## config.mk

```make
export PLATFORM = ihp-sg13g2
export DESIGN_NAME = oloca_sweep_ctrl_flat
export DESIGN_NICKNAME = d
export VERILOG_FILES = /design/src/rtl/oloca_sweep_ctrl_if.sv /design/src/rtl/oloca_sweep_ctrl.sv /design/src/flat_wrapper.sv
export SDC_FILE = /design/constraint.sdc
export NUM_CORES = 1
export LEC_CHECK = 0
export BUFFER_PORTS_ARGS = -buffer_cell sg13g2_buf_2
export CAP_MARGIN = 20
export CORE_MARGIN = 25
export CORE_UTILIZATION = 30
export CTS_CLUSTER_SIZE = 8
export DETAILED_ROUTE_END_ITERATION = 12
export HOLD_SLACK_MARGIN = 0.05
export SYNTH_ARGS = -nofsm -noshare
export SYNTH_HDL_FRONTEND = slang
export SYNTH_SLANG_ARGS = --single-unit
```

## constraint.sdc

```tcl
create_clock -name clk -period 5.05 [get_ports clk]
set_clock_uncertainty 0.1 [all_clocks]
set_input_delay 0.505 -clock clk [delete_from_list [all_inputs] [get_ports clk]]
set_output_delay 0.505 -clock clk [all_outputs]
set_load 0.02 [all_outputs]
```

## src/rtl/oloca_sweep_ctrl_if.sv

```systemverilog
// Bus between the sweep controller and its environment: host control,
// operand drive to the adder under test, adder result, and the result counters.
interface oloca_sweep_ctrl_if #(
  parameter int WIDTH = 8
);
  localparam int CNT_W = 2*WIDTH + 1;
  localparam int ERR_W = WIDTH + 2;
  localparam int ABS_W = 3*WIDTH + 2;
  localparam int SQ_W  = 4*WIDTH + 3;

  logic                    start;
  logic                    abort;
  logic [WIDTH-1:0]        op_a;
  logic [WIDTH-1:0]        op_b;
  logic [WIDTH:0]          approx_sum;
  logic                    busy;
  logic                    done;
  logic                    aborted;
  logic [CNT_W-1:0]        case_count;
  logic [CNT_W-1:0]        err_count;
  logic signed [ABS_W:0]   err_sum;
  logic [ABS_W-1:0]        abs_sum;
  logic [SQ_W-1:0]         sq_sum;
  logic [ERR_W-1:0]        max_abs;

  // controller side
  modport slave (
    input  start, abort, approx_sum,
    output op_a, op_b, busy, done, aborted,
           case_count, err_count, err_sum, abs_sum, sq_sum, max_abs
  );

  // host plus adder side
  modport master (
    output start, abort, approx_sum,
    input  op_a, op_b, busy, done, aborted,
           case_count, err_count, err_sum, abs_sum, sq_sum, max_abs
  );
endinterface

```

## src/rtl/oloca_sweep_ctrl.sv

```systemverilog
// Exhaustive error-characterisation sequencer for a WIDTH-bit approximate adder.
// Walks every (a,b) pair, computes approx-exact per case in a one-deep pipeline
// and accumulates raw ER/AE/MAE/MSE totals plus the worst |error|.
//
// state   | meaning
// S_IDLE  | waiting for start; previous results held
// S_SWEEP | one operand pair per cycle driven and captured
// S_DRAIN | last captured case accumulates
// S_DONE  | one-cycle done pulse
module oloca_sweep_ctrl #(
  parameter int WIDTH = 8
) (
  input  logic              clk,
  input  logic              rst_n,
  oloca_sweep_ctrl_if.slave bus
);
  localparam int CNT_W = 2*WIDTH + 1;
  localparam int ERR_W = WIDTH + 2;
  localparam int ABS_W = 3*WIDTH + 2;
  localparam int SQ_W  = 4*WIDTH + 3;
  localparam int OPS_W = 2*WIDTH;
  localparam logic [OPS_W-1:0] OPS_ONE = 1;
  localparam logic [CNT_W-1:0] CNT_ONE = 1;

  typedef enum logic [1:0] {S_IDLE, S_SWEEP, S_DRAIN, S_DONE} state_t;

  state_t                   r_state, w_state_nxt;
  logic [OPS_W-1:0]         r_ops;
  logic                     r_s_vld;
  logic signed [ERR_W-1:0]  r_s_err;
  logic [CNT_W-1:0]         r_case_count, r_err_count;
  logic signed [ABS_W:0]    r_err_sum;
  logic [ABS_W-1:0]         r_abs_sum;
  logic [SQ_W-1:0]          r_sq_sum;
  logic [ERR_W-1:0]         r_max_abs;
  logic                     r_aborted;

  logic                     w_accept, w_active, w_run, w_last;
  logic [WIDTH:0]           w_exact;
  logic signed [ERR_W-1:0]  w_err;
  logic [ERR_W-1:0]         w_abs;
  logic [2*ERR_W-1:0]       w_sq;

  // op_a is the upper half of one 2*WIDTH counter so the b-wrap carries into a
  assign w_accept = (r_state == S_IDLE) && bus.start;
  assign w_active = (r_state == S_SWEEP) || (r_state == S_DRAIN);
  assign w_run    = (r_state == S_SWEEP) && !bus.abort;
  assign w_last   = &r_ops;
  assign w_exact  = {1'b0, r_ops[OPS_W-1:WIDTH]} + {1'b0, r_ops[WIDTH-1:0]};
  assign w_err    = $signed({1'b0, bus.approx_sum}) - $signed({1'b0, w_exact});
  assign w_abs    = r_s_err[ERR_W-1] ? $unsigned(-r_s_err) : $unsigned(r_s_err);
  assign w_sq     = {{ERR_W{1'b0}}, w_abs} * {{ERR_W{1'b0}}, w_abs};

  assign bus.op_a       = r_ops[OPS_W-1:WIDTH];
  assign bus.op_b       = r_ops[WIDTH-1:0];
  assign bus.busy       = w_active;
  assign bus.done       = (r_state == S_DONE);
  assign bus.aborted    = r_aborted;
  assign bus.case_count = r_case_count;
  assign bus.err_count  = r_err_count;
  assign bus.err_sum    = r_err_sum;
  assign bus.abs_sum    = r_abs_sum;
  assign bus.sq_sum     = r_sq_sum;
  assign bus.max_abs    = r_max_abs;

  // next-state decode
  always_comb begin
    w_state_nxt = r_state;
    case (r_state)
      S_IDLE:  if (bus.start) w_state_nxt = S_SWEEP;
      S_SWEEP: begin
        if (bus.abort)  w_state_nxt = S_IDLE;
        else if (w_last) w_state_nxt = S_DRAIN;
      end
      S_DRAIN: w_state_nxt = bus.abort ? S_IDLE : S_DONE;
      S_DONE:  w_state_nxt = S_IDLE;
      default: w_state_nxt = S_IDLE;
    endcase
  end

  // state register
  always_ff @(posedge clk or negedge rst_n) begin
    if (!rst_n) r_state <= S_IDLE;
    else        r_state <= w_state_nxt;
  end

  // operand counter; holds on the last pair and on abort
  always_ff @(posedge clk or negedge rst_n) begin
    if (!rst_n)                  r_ops <= '0;
    else if (w_accept)           r_ops <= '0;
    else if (w_run && !w_last)   r_ops <= r_ops + OPS_ONE;
  end

  // stage 1: capture the per-case signed error of the pair currently driven
  always_ff @(posedge clk or negedge rst_n) begin
    if (!rst_n) begin
      r_s_vld <= 1'b0;
      r_s_err <= '0;
    end else if (w_run) begin
      r_s_vld <= 1'b1;
      r_s_err <= w_err;
    end else begin
      r_s_vld <= 1'b0;
    end
  end

  // stage 2: accumulate the captured case; a new run clears the totals
  always_ff @(posedge clk or negedge rst_n) begin
    if (!rst_n) begin
      r_case_count <= '0;
      r_err_count  <= '0;
      r_err_sum    <= '0;
      r_abs_sum    <= '0;
      r_sq_sum     <= '0;
      r_max_abs    <= '0;
    end else if (w_accept) begin
      r_case_count <= '0;
      r_err_count  <= '0;
      r_err_sum    <= '0;
      r_abs_sum    <= '0;
      r_sq_sum     <= '0;
      r_max_abs    <= '0;
    end else if (r_s_vld) begin
      r_case_count <= r_case_count + CNT_ONE;
      r_err_count  <= r_err_count + {{(CNT_W-1){1'b0}}, (r_s_err != '0)};
      r_err_sum    <= r_err_sum + {{(ABS_W+1-ERR_W){r_s_err[ERR_W-1]}}, r_s_err};
      r_abs_sum    <= r_abs_sum + {{(ABS_W-ERR_W){1'b0}}, w_abs};
      r_sq_sum     <= r_sq_sum + {{(SQ_W-2*ERR_W){1'b0}}, w_sq};
      if (w_abs > r_max_abs) r_max_abs <= w_abs;
    end
  end

  // sticky abort flag; start in IDLE outranks a simultaneous abort
  always_ff @(posedge clk or negedge rst_n) begin
    if (!rst_n)                    r_aborted <= 1'b0;
    else if (w_accept)             r_aborted <= 1'b0;
    else if (w_active && bus.abort) r_aborted <= 1'b1;
  end
endmodule
```

## src/flat_wrapper.sv

```systemverilog
// flat-port wrapper written by rule: the top's interface ports become plain ports
module oloca_sweep_ctrl_flat 
#(
  parameter int WIDTH = 8
)
  (clk, rst_n, bus_start, bus_abort, bus_approx_sum, bus_op_a, bus_op_b, bus_busy, bus_done, bus_aborted, bus_case_count, bus_err_count, bus_err_sum, bus_abs_sum, bus_sq_sum, bus_max_abs);
  oloca_sweep_ctrl_if #(.WIDTH(WIDTH)) bus_i ();
  input  logic clk;
  input  logic rst_n;
  input wire logic [$bits(bus_i.start)-1:0] bus_start;
  input wire logic [$bits(bus_i.abort)-1:0] bus_abort;
  input wire logic [$bits(bus_i.approx_sum)-1:0] bus_approx_sum;
  output wire logic [$bits(bus_i.op_a)-1:0] bus_op_a;
  output wire logic [$bits(bus_i.op_b)-1:0] bus_op_b;
  output wire logic [$bits(bus_i.busy)-1:0] bus_busy;
  output wire logic [$bits(bus_i.done)-1:0] bus_done;
  output wire logic [$bits(bus_i.aborted)-1:0] bus_aborted;
  output wire logic [$bits(bus_i.case_count)-1:0] bus_case_count;
  output wire logic [$bits(bus_i.err_count)-1:0] bus_err_count;
  output wire logic [$bits(bus_i.err_sum)-1:0] bus_err_sum;
  output wire logic [$bits(bus_i.abs_sum)-1:0] bus_abs_sum;
  output wire logic [$bits(bus_i.sq_sum)-1:0] bus_sq_sum;
  output wire logic [$bits(bus_i.max_abs)-1:0] bus_max_abs;
  assign bus_i.start = bus_start;
  assign bus_i.abort = bus_abort;
  assign bus_i.approx_sum = bus_approx_sum;
  assign bus_op_a = bus_i.op_a;
  assign bus_op_b = bus_i.op_b;
  assign bus_busy = bus_i.busy;
  assign bus_done = bus_i.done;
  assign bus_aborted = bus_i.aborted;
  assign bus_case_count = bus_i.case_count;
  assign bus_err_count = bus_i.err_count;
  assign bus_err_sum = bus_i.err_sum;
  assign bus_abs_sum = bus_i.abs_sum;
  assign bus_sq_sum = bus_i.sq_sum;
  assign bus_max_abs = bus_i.max_abs;
  oloca_sweep_ctrl #(.WIDTH(WIDTH)) u_core (.clk(clk), .rst_n(rst_n), .bus(bus_i));
endmodule
```

==> flow_summary.yaml, run 1 <==
status:
  status: "finished, violations left"
  violations: "max-fanout violations"
worst_setup_path:
  cp.required_ns: 5.12
  criticalPathCategory: "reg2reg"
  crit_path_end_kind: "register"
  critPathMaxFanout: 8
  start_kind: "register"
  cp.arrival_ns: 4.73
placement:
  hpwl_microns: 49900
  place_inst: 2010
  io_buffers: 163
  finalWeightedCongestion: 0.574
  dp_worst_setup_slack_ns: 0.276
clocking:
  cts_inserted_buffers: 49
  htreeDepth: 5
  cts_root_buf: "buf_16"
  cts.clk_slew.worst_paths_ns: 0.02
  tritoncts: "done"
  insertion_delay_ns: 0.30
  clockBufferDepth: 3
  clock_sinks: 162
  post_cts_resized: 0
timing:
  layout_setup_ws_ns: 0.380
  slew_viol_final: 0
  relSlewSlack: 0.776
  drv_fanout: 1
  worst-slew-pin-transition_ns: 0.561
  min_period_ns: 4.67
  setup_violations: 0
  max_freq_ghz: 0.214
  tns_ns: 0
  period_share: 0.925
  hold_viol: 0
  rsz0062_at_grt: "no"
yosys:
  syn_avg_cell_area_sq_um: 13.2
  ys_seq_elements: 162
  ys_top_cells_by_area: "dfrbpq_1, xnor2_1, nor2_1, xor2_1, buf_1"
  syn_nets: 1946
  synth_top_area_frac: 0.311
  netlist-cell-type-count: 35
  syn_inst: 1933
  synth_ff_type: "dfrbpq_1"
  synth_top_cell_by_area: "dfrbpq_1"
  syn_area_sq_um: 25600
  yosysMostFrequentCell: "nor2_1"
  yosys-top-cells-count: "nor2_1, xnor2_1, buf_1, dfrbpq_1, nand2_1"
  yosys_warnings: 1
  synth_seq_area_share: 0.311
die:
  start_util: 0.305
  rows: 76
  boundaryPins: 164
  tapCellCount: 0
  fp.dieArea_sq_um: 117000
  die_w_microns: 342
  core_sq_um: 83700
  die_height_microns: 342
grt:
  grt_usage: 0.0684
  grt_pass1_wl_microns: 94600
  grt_overflow: 0
  grt_max_degree: 17
  grt_pass1_vias: 13600
  antenna_found_initial: 0
cells_and_area:
  area_delta_synth_final_pct: 10.9
  nets: 2077
  fin_cells: 2064
  diodes: 0
  drive_above_1_share: 0.110
routing:
  via_per_inst: 6.56
  drtPass1Iterations: 5
  vias: 13545
  drt_iter0_drc: 853
  wl_metal2_microns: 30500
  wl_metal3_microns: 27500
  antenna_left: 0
  drc: 0
  wl_per_cell_microns: 29.9
  metal4WireLength_microns: 3540
  routed_wl_microns: 61800
flow_run:
  max_cap_viol_count: 0
min_path:
  hold_path.class: "reg2reg"
path summary, 6_finish.rpt:
check	from	end	slack [ns]	depth (start not counted)
max	u_core.r_s_err[4]$_DFFE_PN0P_	u_core.bus.sq_sum[23]$_DFFE_PN0P_	0.38	21
min	u_core.bus.aborted$_DFFE_PN0P_	u_core.bus.aborted$_DFFE_PN0P_	0.20	2
max reg2reg	u_core.r_s_err[4]$_DFFE_PN0P_	u_core.bus.sq_sum[23]$_DFFE_PN0P_	0.38	21
min reg2reg	u_core.bus.aborted$_DFFE_PN0P_	u_core.bus.aborted$_DFFE_PN0P_	0.20	2
max in group asynchronous	rst_n	u_core.bus.sq_sum[4]$_DFFE_PN0P_	3.35	6
min in group asynchronous	rst_n	u_core.bus.abs_sum[22]$_DFFE_PN0P_	0.36	1
kinds of logic (layout without fill, tap and decap cells):
| kind of cell | after synthesis | in the layout | share of synthesized area |
|---|---|---|---|
| AND/OR/NAND/NOR | 827 | 827 | 0.281 |
| AO/OA/AOI/OAI | 342 | 342 | 0.139 |
| buffers and inverters | 300 | 431 | 0.0936 |
| XOR/XNOR | 268 | 268 | 0.152 |
| flip-flops | 162 | 162 | 0.311 |
| multiplexers | 34 | 34 | 0.0241 |
worst max-delay path, stage by stage (launching register included):
cell and delay [ns]:
dfrbpq_1 0.18, buf_1 0.17, buf_1 0.14, or4_1 0.23, o21ai_1 0.15, xnor2_1 0.37
a22oi_1 0.22, o21ai_1 0.27, a21o_1 0.19, a21o_1 0.19, nand2_1 0.12, xnor2_1 0.18
a221oi_1 0.20, nand4_1 0.28, nand3_1 0.10, nand4_1 0.18, a21o_1 0.21, o21ai_1 0.36
nand4_1 0.35, nor3_1 0.18, xnor2_1 0.13, nor2_1 0.05
timing repair:
action,in CTS,in global routing
hold buffers,0,0
endpoints found under the setup margin,0,9
setup buffers,0,3
area by class of cell:
type	instances	area [sq um]
fill	5507	55400
multi-input combinational	1471	15200
sequential	162	7940
timing repair buffer	312	2570
clock buffer	49	2220
inverter	68	372
clock inverter	2	10.9
routing by layer:
| layer | GRT usage | share of wire |
|---|---|---|
| Metal2 | 0.166 | 0.49 |
| Metal3 | 0.111 | 0.45 |
| Metal4 | 0.00279 | 0.057 |
| Metal5 | 0 | 0.0033 |
per-stage QoR:
stage / utilization / instance area (sq um) / hold WS (ns)
CTS: 0.338 / 28300 / 0.200
floorplan: - / 25600 / 0.232
finish: 0.339 / 28300 / 0.201
global route: 0.339 / 28300 / 0.225
global placement: 0.312 / 26100 / 0.190
detailed placement: 0.312 / 26100 / 0.192
state kept, by name, indices dropped and copies added (netlist names):
name,cells
u_core.bus.sq_sum,35
u_core.bus.err_sum,27
u_core.bus.abs_sum,26
u_core.bus.case_count,17
u_core.bus.err_count,17
u_core.r_ops,16
u_core.bus.max_abs,10
u_core.r_s_err,10
u_core.r_state,2
u_core.bus.aborted,1
u_core.r_s_vld,1
cells in the final DEF (no fill, tap or decap), types with 21 or more instances in the layout:
| cell type | netlist | final |
|---|---|---|
| buf_16 | 0 | 49 |
| a22oi_1 | 37 | 37 |
| and2_1 | 46 | 46 |
| nor3_1 | 46 | 46 |
| inv_1 | 67 | 69 |
| dfrbpq_1 | 162 | 162 |
| nor2_1 | 269 | 269 |
| a21oi_1 | 118 | 118 |
| xor2_1 | 92 | 92 |
| mux2_1 | 34 | 34 |
| buf_1 | 173 | 147 |
| nor2b_1 | 57 | 57 |
| o21ai_1 | 106 | 106 |
| a21o_1 | 33 | 33 |
| nand4_1 | 25 | 25 |
| and3_1 | 21 | 21 |
| nand2_1 | 152 | 152 |
| buf_2 | 32 | 164 |
| xnor2_1 | 176 | 176 |
| nand3_1 | 76 | 76 |
| or2_1 | 26 | 26 |
| nand2b_1 | 38 | 38 |
| a221oi_1 | 47 | 47 |
Power of run 1 is left out: the tool's default activity adds up to more than one toggle a clock period on the data nets, which glitch-free logic cannot reach.
==> run 2, diff against run 1 <==
CORE_MARGIN = not set   (was 25)
==> flow_summary.yaml, run 2 (synthesis results as in run 1) <==
status:
  status: "finished, violations left"
  violations: "max-fanout violations"
timing:
  worst-slew-pin-transition_ns: 0.520
  slew_viol_final: 0
  max_freq_ghz: 0.220
  rsz0062_at_grt: "no"
  min_period_ns: 4.54
  period_share: 0.899
  tns_ns: 0
  hold_viol: 0
  setup_violations: 0
  drv_fanout: 1
  relSlewSlack: 0.793
routing:
  drtPass1Iterations: 4
  wl_per_cell_microns: 29.3
  vias: 13496
  antenna_left: 0
  drc: 0
  drt_iter0_drc: 841
  via_per_inst: 6.55
  routed_wl_microns: 60400
worst_setup_path:
  crit_path_end_kind: "register"
  crit_path_cell_trace: "buf_1 -> o21ai_1 -> xnor2_1 -> buf_1 -> nor4_1 -> or3_1 -> a21o_1 -> a21oi_1 -> o21ai_1 -> nand3_1 -> a221oi_1 -> xnor2_1 -> o21ai_1 -> nand3_1 -> nand4_1 -> a21o_1 -> o21ai_1 -> nand3_1 -> buf_1 -> nor3_2 -> nand2_2 -> mux2_1"
  startpoint: "u_core.r_s_err[1]$_DFFE_PN0P_"
  cp.required_ns: 5.13
  cpMaxStageDelayCell: "o21ai_1"
  worstSetupEndpoint: "u_core.bus.sq_sum[33]$_DFFE_PN0P_"
  criticalPathCategory: "reg2reg"
  r2r-end: "u_core.bus.sq_sum[33]$_DFFE_PN0P_"
  critPathMaxFanout: 8
  crit_top_cell: "o21ai_1"
  start_kind: "register"
  reg2reg_depth: 22
  r2r_slack_ns: 0.51
  cp.arrival_ns: 4.62
  r2r_start: "u_core.r_s_err[1]$_DFFE_PN0P_"
  cp_slowest_stage_delay_ns: 0.34
die:
  start_util: 0.305
  die_w_microns: 327
  core_sq_um: 83700
  rows: 76
  fp.dieArea_sq_um: 107000
  tapCellCount: 0
  die_height_microns: 327
  boundaryPins: 164
placement:
  io_buffers: 163
  hpwl_microns: 48900
  finalWeightedCongestion: 0.582
  place_inst: 2009
cells_and_area:
  diodes: 0
  final_cell_mix: "nor2_1, xnor2_1, buf_2"
  largest_register_ffs: 35
  nets: 2073
  utilization: 0.338
  area_delta_synth_final_pct: 10.7
  layout_commonest_cell: "nor2_1"
  fin_cells: 2060
  fill_cells: 5506
  drive_above_1_share: 0.109
clocking:
  post_cts_resized: 0
  insertion_delay_ns: 0.30
  post-cts-setup-buffers: 0
  cts_inserted_buffers: 49
  htreeDepth: 5
  tritoncts: "done"
  clock_sinks: 162
  cts.clk_slew.worst_paths_ns: 0.02
  clockBufferDepth: 3
  cts_root_buf: "buf_16"
  cts_hold_buf: 0
grt:
  grt_max_degree: 17
  grt_overflow: 0
  grt_pass1_vias: 13491
  grt_pass1_wl_microns: 93700
  grt_usage: 0.0737
  antenna_found_initial: 0
min_path:
  min_from: "u_core.bus.sq_sum[34]$_DFFE_PN0P_"
  hold_path.class: "reg2reg"
flow_run:
  max_cap_viol_count: 0
run 2: changes by cell type in the layout (fill, tap and decap cells not counted), sizes merged:
cell  delta
buf      -4
run 2: worst min path at each step:
stage | to | cells past startpoint
after floorplan | u_core.bus.max_abs[9]$_DFFE_PN0P_ | 2
after global placement | u_core.bus.max_abs[9]$_DFFE_PN0P_ | 2
after detailed placement | u_core.bus.sq_sum[34]$_DFFE_PN0P_ | 2
after CTS | u_core.bus.sq_sum[34]$_DFFE_PN0P_ | 2
after global routing | u_core.r_state[1]$_DFFE_PN0P_ | 2
final | u_core.bus.sq_sum[34]$_DFFE_PN0P_ | 2
run 2: metrics by stage:
step	area, sq um	setup WS [ns]	hold slack, ns
final	28300	0.508	0.217
after global routing	28300	0.0494	0.232
after CTS	28300	0.606	0.222
after detailed placement	26100	0.611	0.213
after global placement	26100	0.713	0.196
after floorplan	25600	1.49	0.232
run 2: critical path: cells and delay by family, from the launching register on:
| kind | cells | cell delay, ns |
|---|---|---|
| flip-flops | 1 | 0.21 |
| multiplexers | 1 | 0.13 |
| AO/OA/AOI/OAI | 8 | 1.73 |
| AND/OR/NAND/NOR | 8 | 1.23 |
| buffers and inverters | 3 | 0.55 |
| XOR/XNOR | 2 | 0.47 |
run 2: area by class of cell:
class | instances | area [sq um] | share of cell area
timing repair buffer | 308 | 2530 | 0.0894
inverter | 68 | 372 | 0.0131
clock inverter | 2 | 10.9 | 0.000385
multi-input combinational | 1471 | 15200 | 0.538
sequential | 162 | 7940 | 0.280
clock buffer | 49 | 2220 | 0.0785
run 2: routing by layer:
layer | vias up | wire [microns] | GRT usage
Metal1 | 6784 | - | -
Metal2 | 6273 | 30900 | 0.179
Metal3 | 433 | 27100 | 0.119
Metal4 | 6 | 2400 | 0.00171
Metal5 | - | 71 | 0.000225
Power of run 2 is left out for the same reason.
==> run 3, diff against run 2 <==
CORE_UTILIZATION = 61   (was 30)
PLACE_DENSITY = 0.83   (was not set)
SLEW_MARGIN = 20   (was not set)
==> flow_summary.yaml, run 3 (synthesis results as in run 1) <==
clocking:
  tritoncts: "done"
  post_cts_resized: 0
  clockBufferDepth: 3
  clock_sinks: 162
  insertion_delay_ns: 0.38
  post-cts-setup-buffers: 0
  cts_hold_buf: 0
  htreeDepth: 5
  cts_inserted_buffers: 49
  cts_root_buf: "buf_8"
  cts.clk_slew.worst_paths_ns: 0.03
min_path:
  hold_path_end: "u_core.r_state[1]$_DFFE_PN0P_"
  min_from: "bus_abort"
  hold_path.class: "in2reg"
  holdPathStages: 2
worst_setup_path:
  r2r_slack_ns: 0.31
  reg2reg_depth: 21
  criticalPathCategory: "reg2reg"
  cp.arrival_ns: 4.89
  crit_path_end_kind: "register"
  cp.required_ns: 5.20
  critPathMaxFanout: 8
  r2r_start: "u_core.r_s_err[0]$_DFFE_PN0P_"
  start_kind: "register"
  r2r-end: "u_core.bus.sq_sum[33]$_DFFE_PN0P_"
routing:
  antenna_left: 0
  drc: 0
  routed_wl_microns: 55300
  via_per_inst: 6.62
  wl_per_cell_microns: 26.9
  vias: 13590
  drtPass1Iterations: 5
  drt_iter0_drc: 1116
die:
  rows: 53
  tapCellCount: 0
  fp.dieArea_sq_um: 57400
  boundaryPins: 164
  die_w_microns: 240
  start_util: 0.625
  die_height_microns: 240
  core_sq_um: 40900
timing:
  setup_violations: 0
  min_period_ns: 4.74
  rsz0062_at_grt: "no"
  hold_viol: 0
  tns_ns: 0
  hold_slack_ns: 0.183
  max_freq_ghz: 0.211
  period_share: 0.939
  worst-slew-pin-transition_ns: 0.633
  slew_viol_final: 0
  layout_setup_ws_ns: 0.310
  relSlewSlack: 0.748
  drv_fanout: 1
cells_and_area:
  final_cell_mix: "nor2_1, xnor2_1, buf_2"
  area_delta_synth_final_pct: 7.77
  nets: 2067
  drive_above_1_share: 0.110
  largest_register_ffs: 35
  fill_cells: 2043
  diodes: 0
  fin_cells: 2054
  layout_commonest_cell: "nor2_1"
placement:
  dp_worst_setup_slack_ns: 0.465
  finalWeightedCongestion: 0.578
  hpwl_microns: 43100
  place_inst: 2003
  io_buffers: 163
grt:
  grt_pass1_wl_microns: 86900
  grt_pass1_vias: 13221
  grt_usage: 0.125
  grt_overflow: 0
  grt_max_degree: 17
  antenna_found_initial: 0
flow_run:
  max_cap_viol_count: 0
status:
  violations: "max-fanout violations"
  status: "finished, violations left"
==> run 3: metrics by stage <==
stage	util	instance area, sq um
floorplan	-	25600
global placement	0.637	26000
detailed placement	0.637	26000
CTS	0.674	27500
global route	0.674	27500
finish	0.674	27500
==> run 3: worst max path at each step <==
stage	startpoint	endpoint	slack [ns]	depth (start not counted)
global route	u_core.r_s_err[1]$_DFFE_PN0P_	u_core.bus.sq_sum[33]$_DFFE_PN0P_	0.02	21
finish	u_core.r_s_err[0]$_DFFE_PN0P_	u_core.bus.sq_sum[33]$_DFFE_PN0P_	0.31	21
global placement	u_core.r_s_err[1]$_DFFE_PN0P_	u_core.bus.sq_sum[33]$_DFFE_PN0P_	0.63	21
floorplan	u_core.r_s_err[0]$_DFFE_PN0P_	u_core.bus.sq_sum[33]$_DFFE_PN0P_	1.49	28
CTS	u_core.r_s_err[1]$_DFFE_PN0P_	u_core.bus.sq_sum[33]$_DFFE_PN0P_	0.43	21
detailed placement	u_core.r_s_err[1]$_DFFE_PN0P_	u_core.bus.sq_sum[33]$_DFFE_PN0P_	0.46	21
==> run 3: final cells by class <==
type	count	area, sq um	area share
repair buffers	302	2490	0.0904
flip-flops and latches	162	7940	0.288
clock inverters	2	10.9	0.000395
clock buffers	49	1500	0.0546
inverters	68	372	0.0135
multi-input cells	1471	15200	0.553
==> run 3: layer usage <==
layer / routed length (microns) / GRT usage / part of all wire
Metal5: 24 / 0 / 0.00043
Metal4: 3310 / 0.00555 / 0.060
Metal3: 23500 / 0.189 / 0.43
Metal2: 28400 / 0.318 / 0.51
==> run 3: worst max-delay path: stages, from the launching register on <==
cell and delay, ns:
dfrbpq_1 0.21, buf_1 0.15, buf_1 0.13, or4_1 0.32, o21ai_1 0.20, xnor2_1 0.33
a22oi_1 0.19, o21ai_1 0.28, a21o_1 0.19, a21o_1 0.18, nand2_1 0.12, xnor2_1 0.17
a221oi_1 0.18, nand4_1 0.29, nand4_1 0.12, nand4_1 0.17, a21o_1 0.21, o21ai_1 0.20
nand3_1 0.44, nor3_2 0.21, nand2_2 0.08, mux2_1 0.13
Power of run 3 is left out for the same reason.
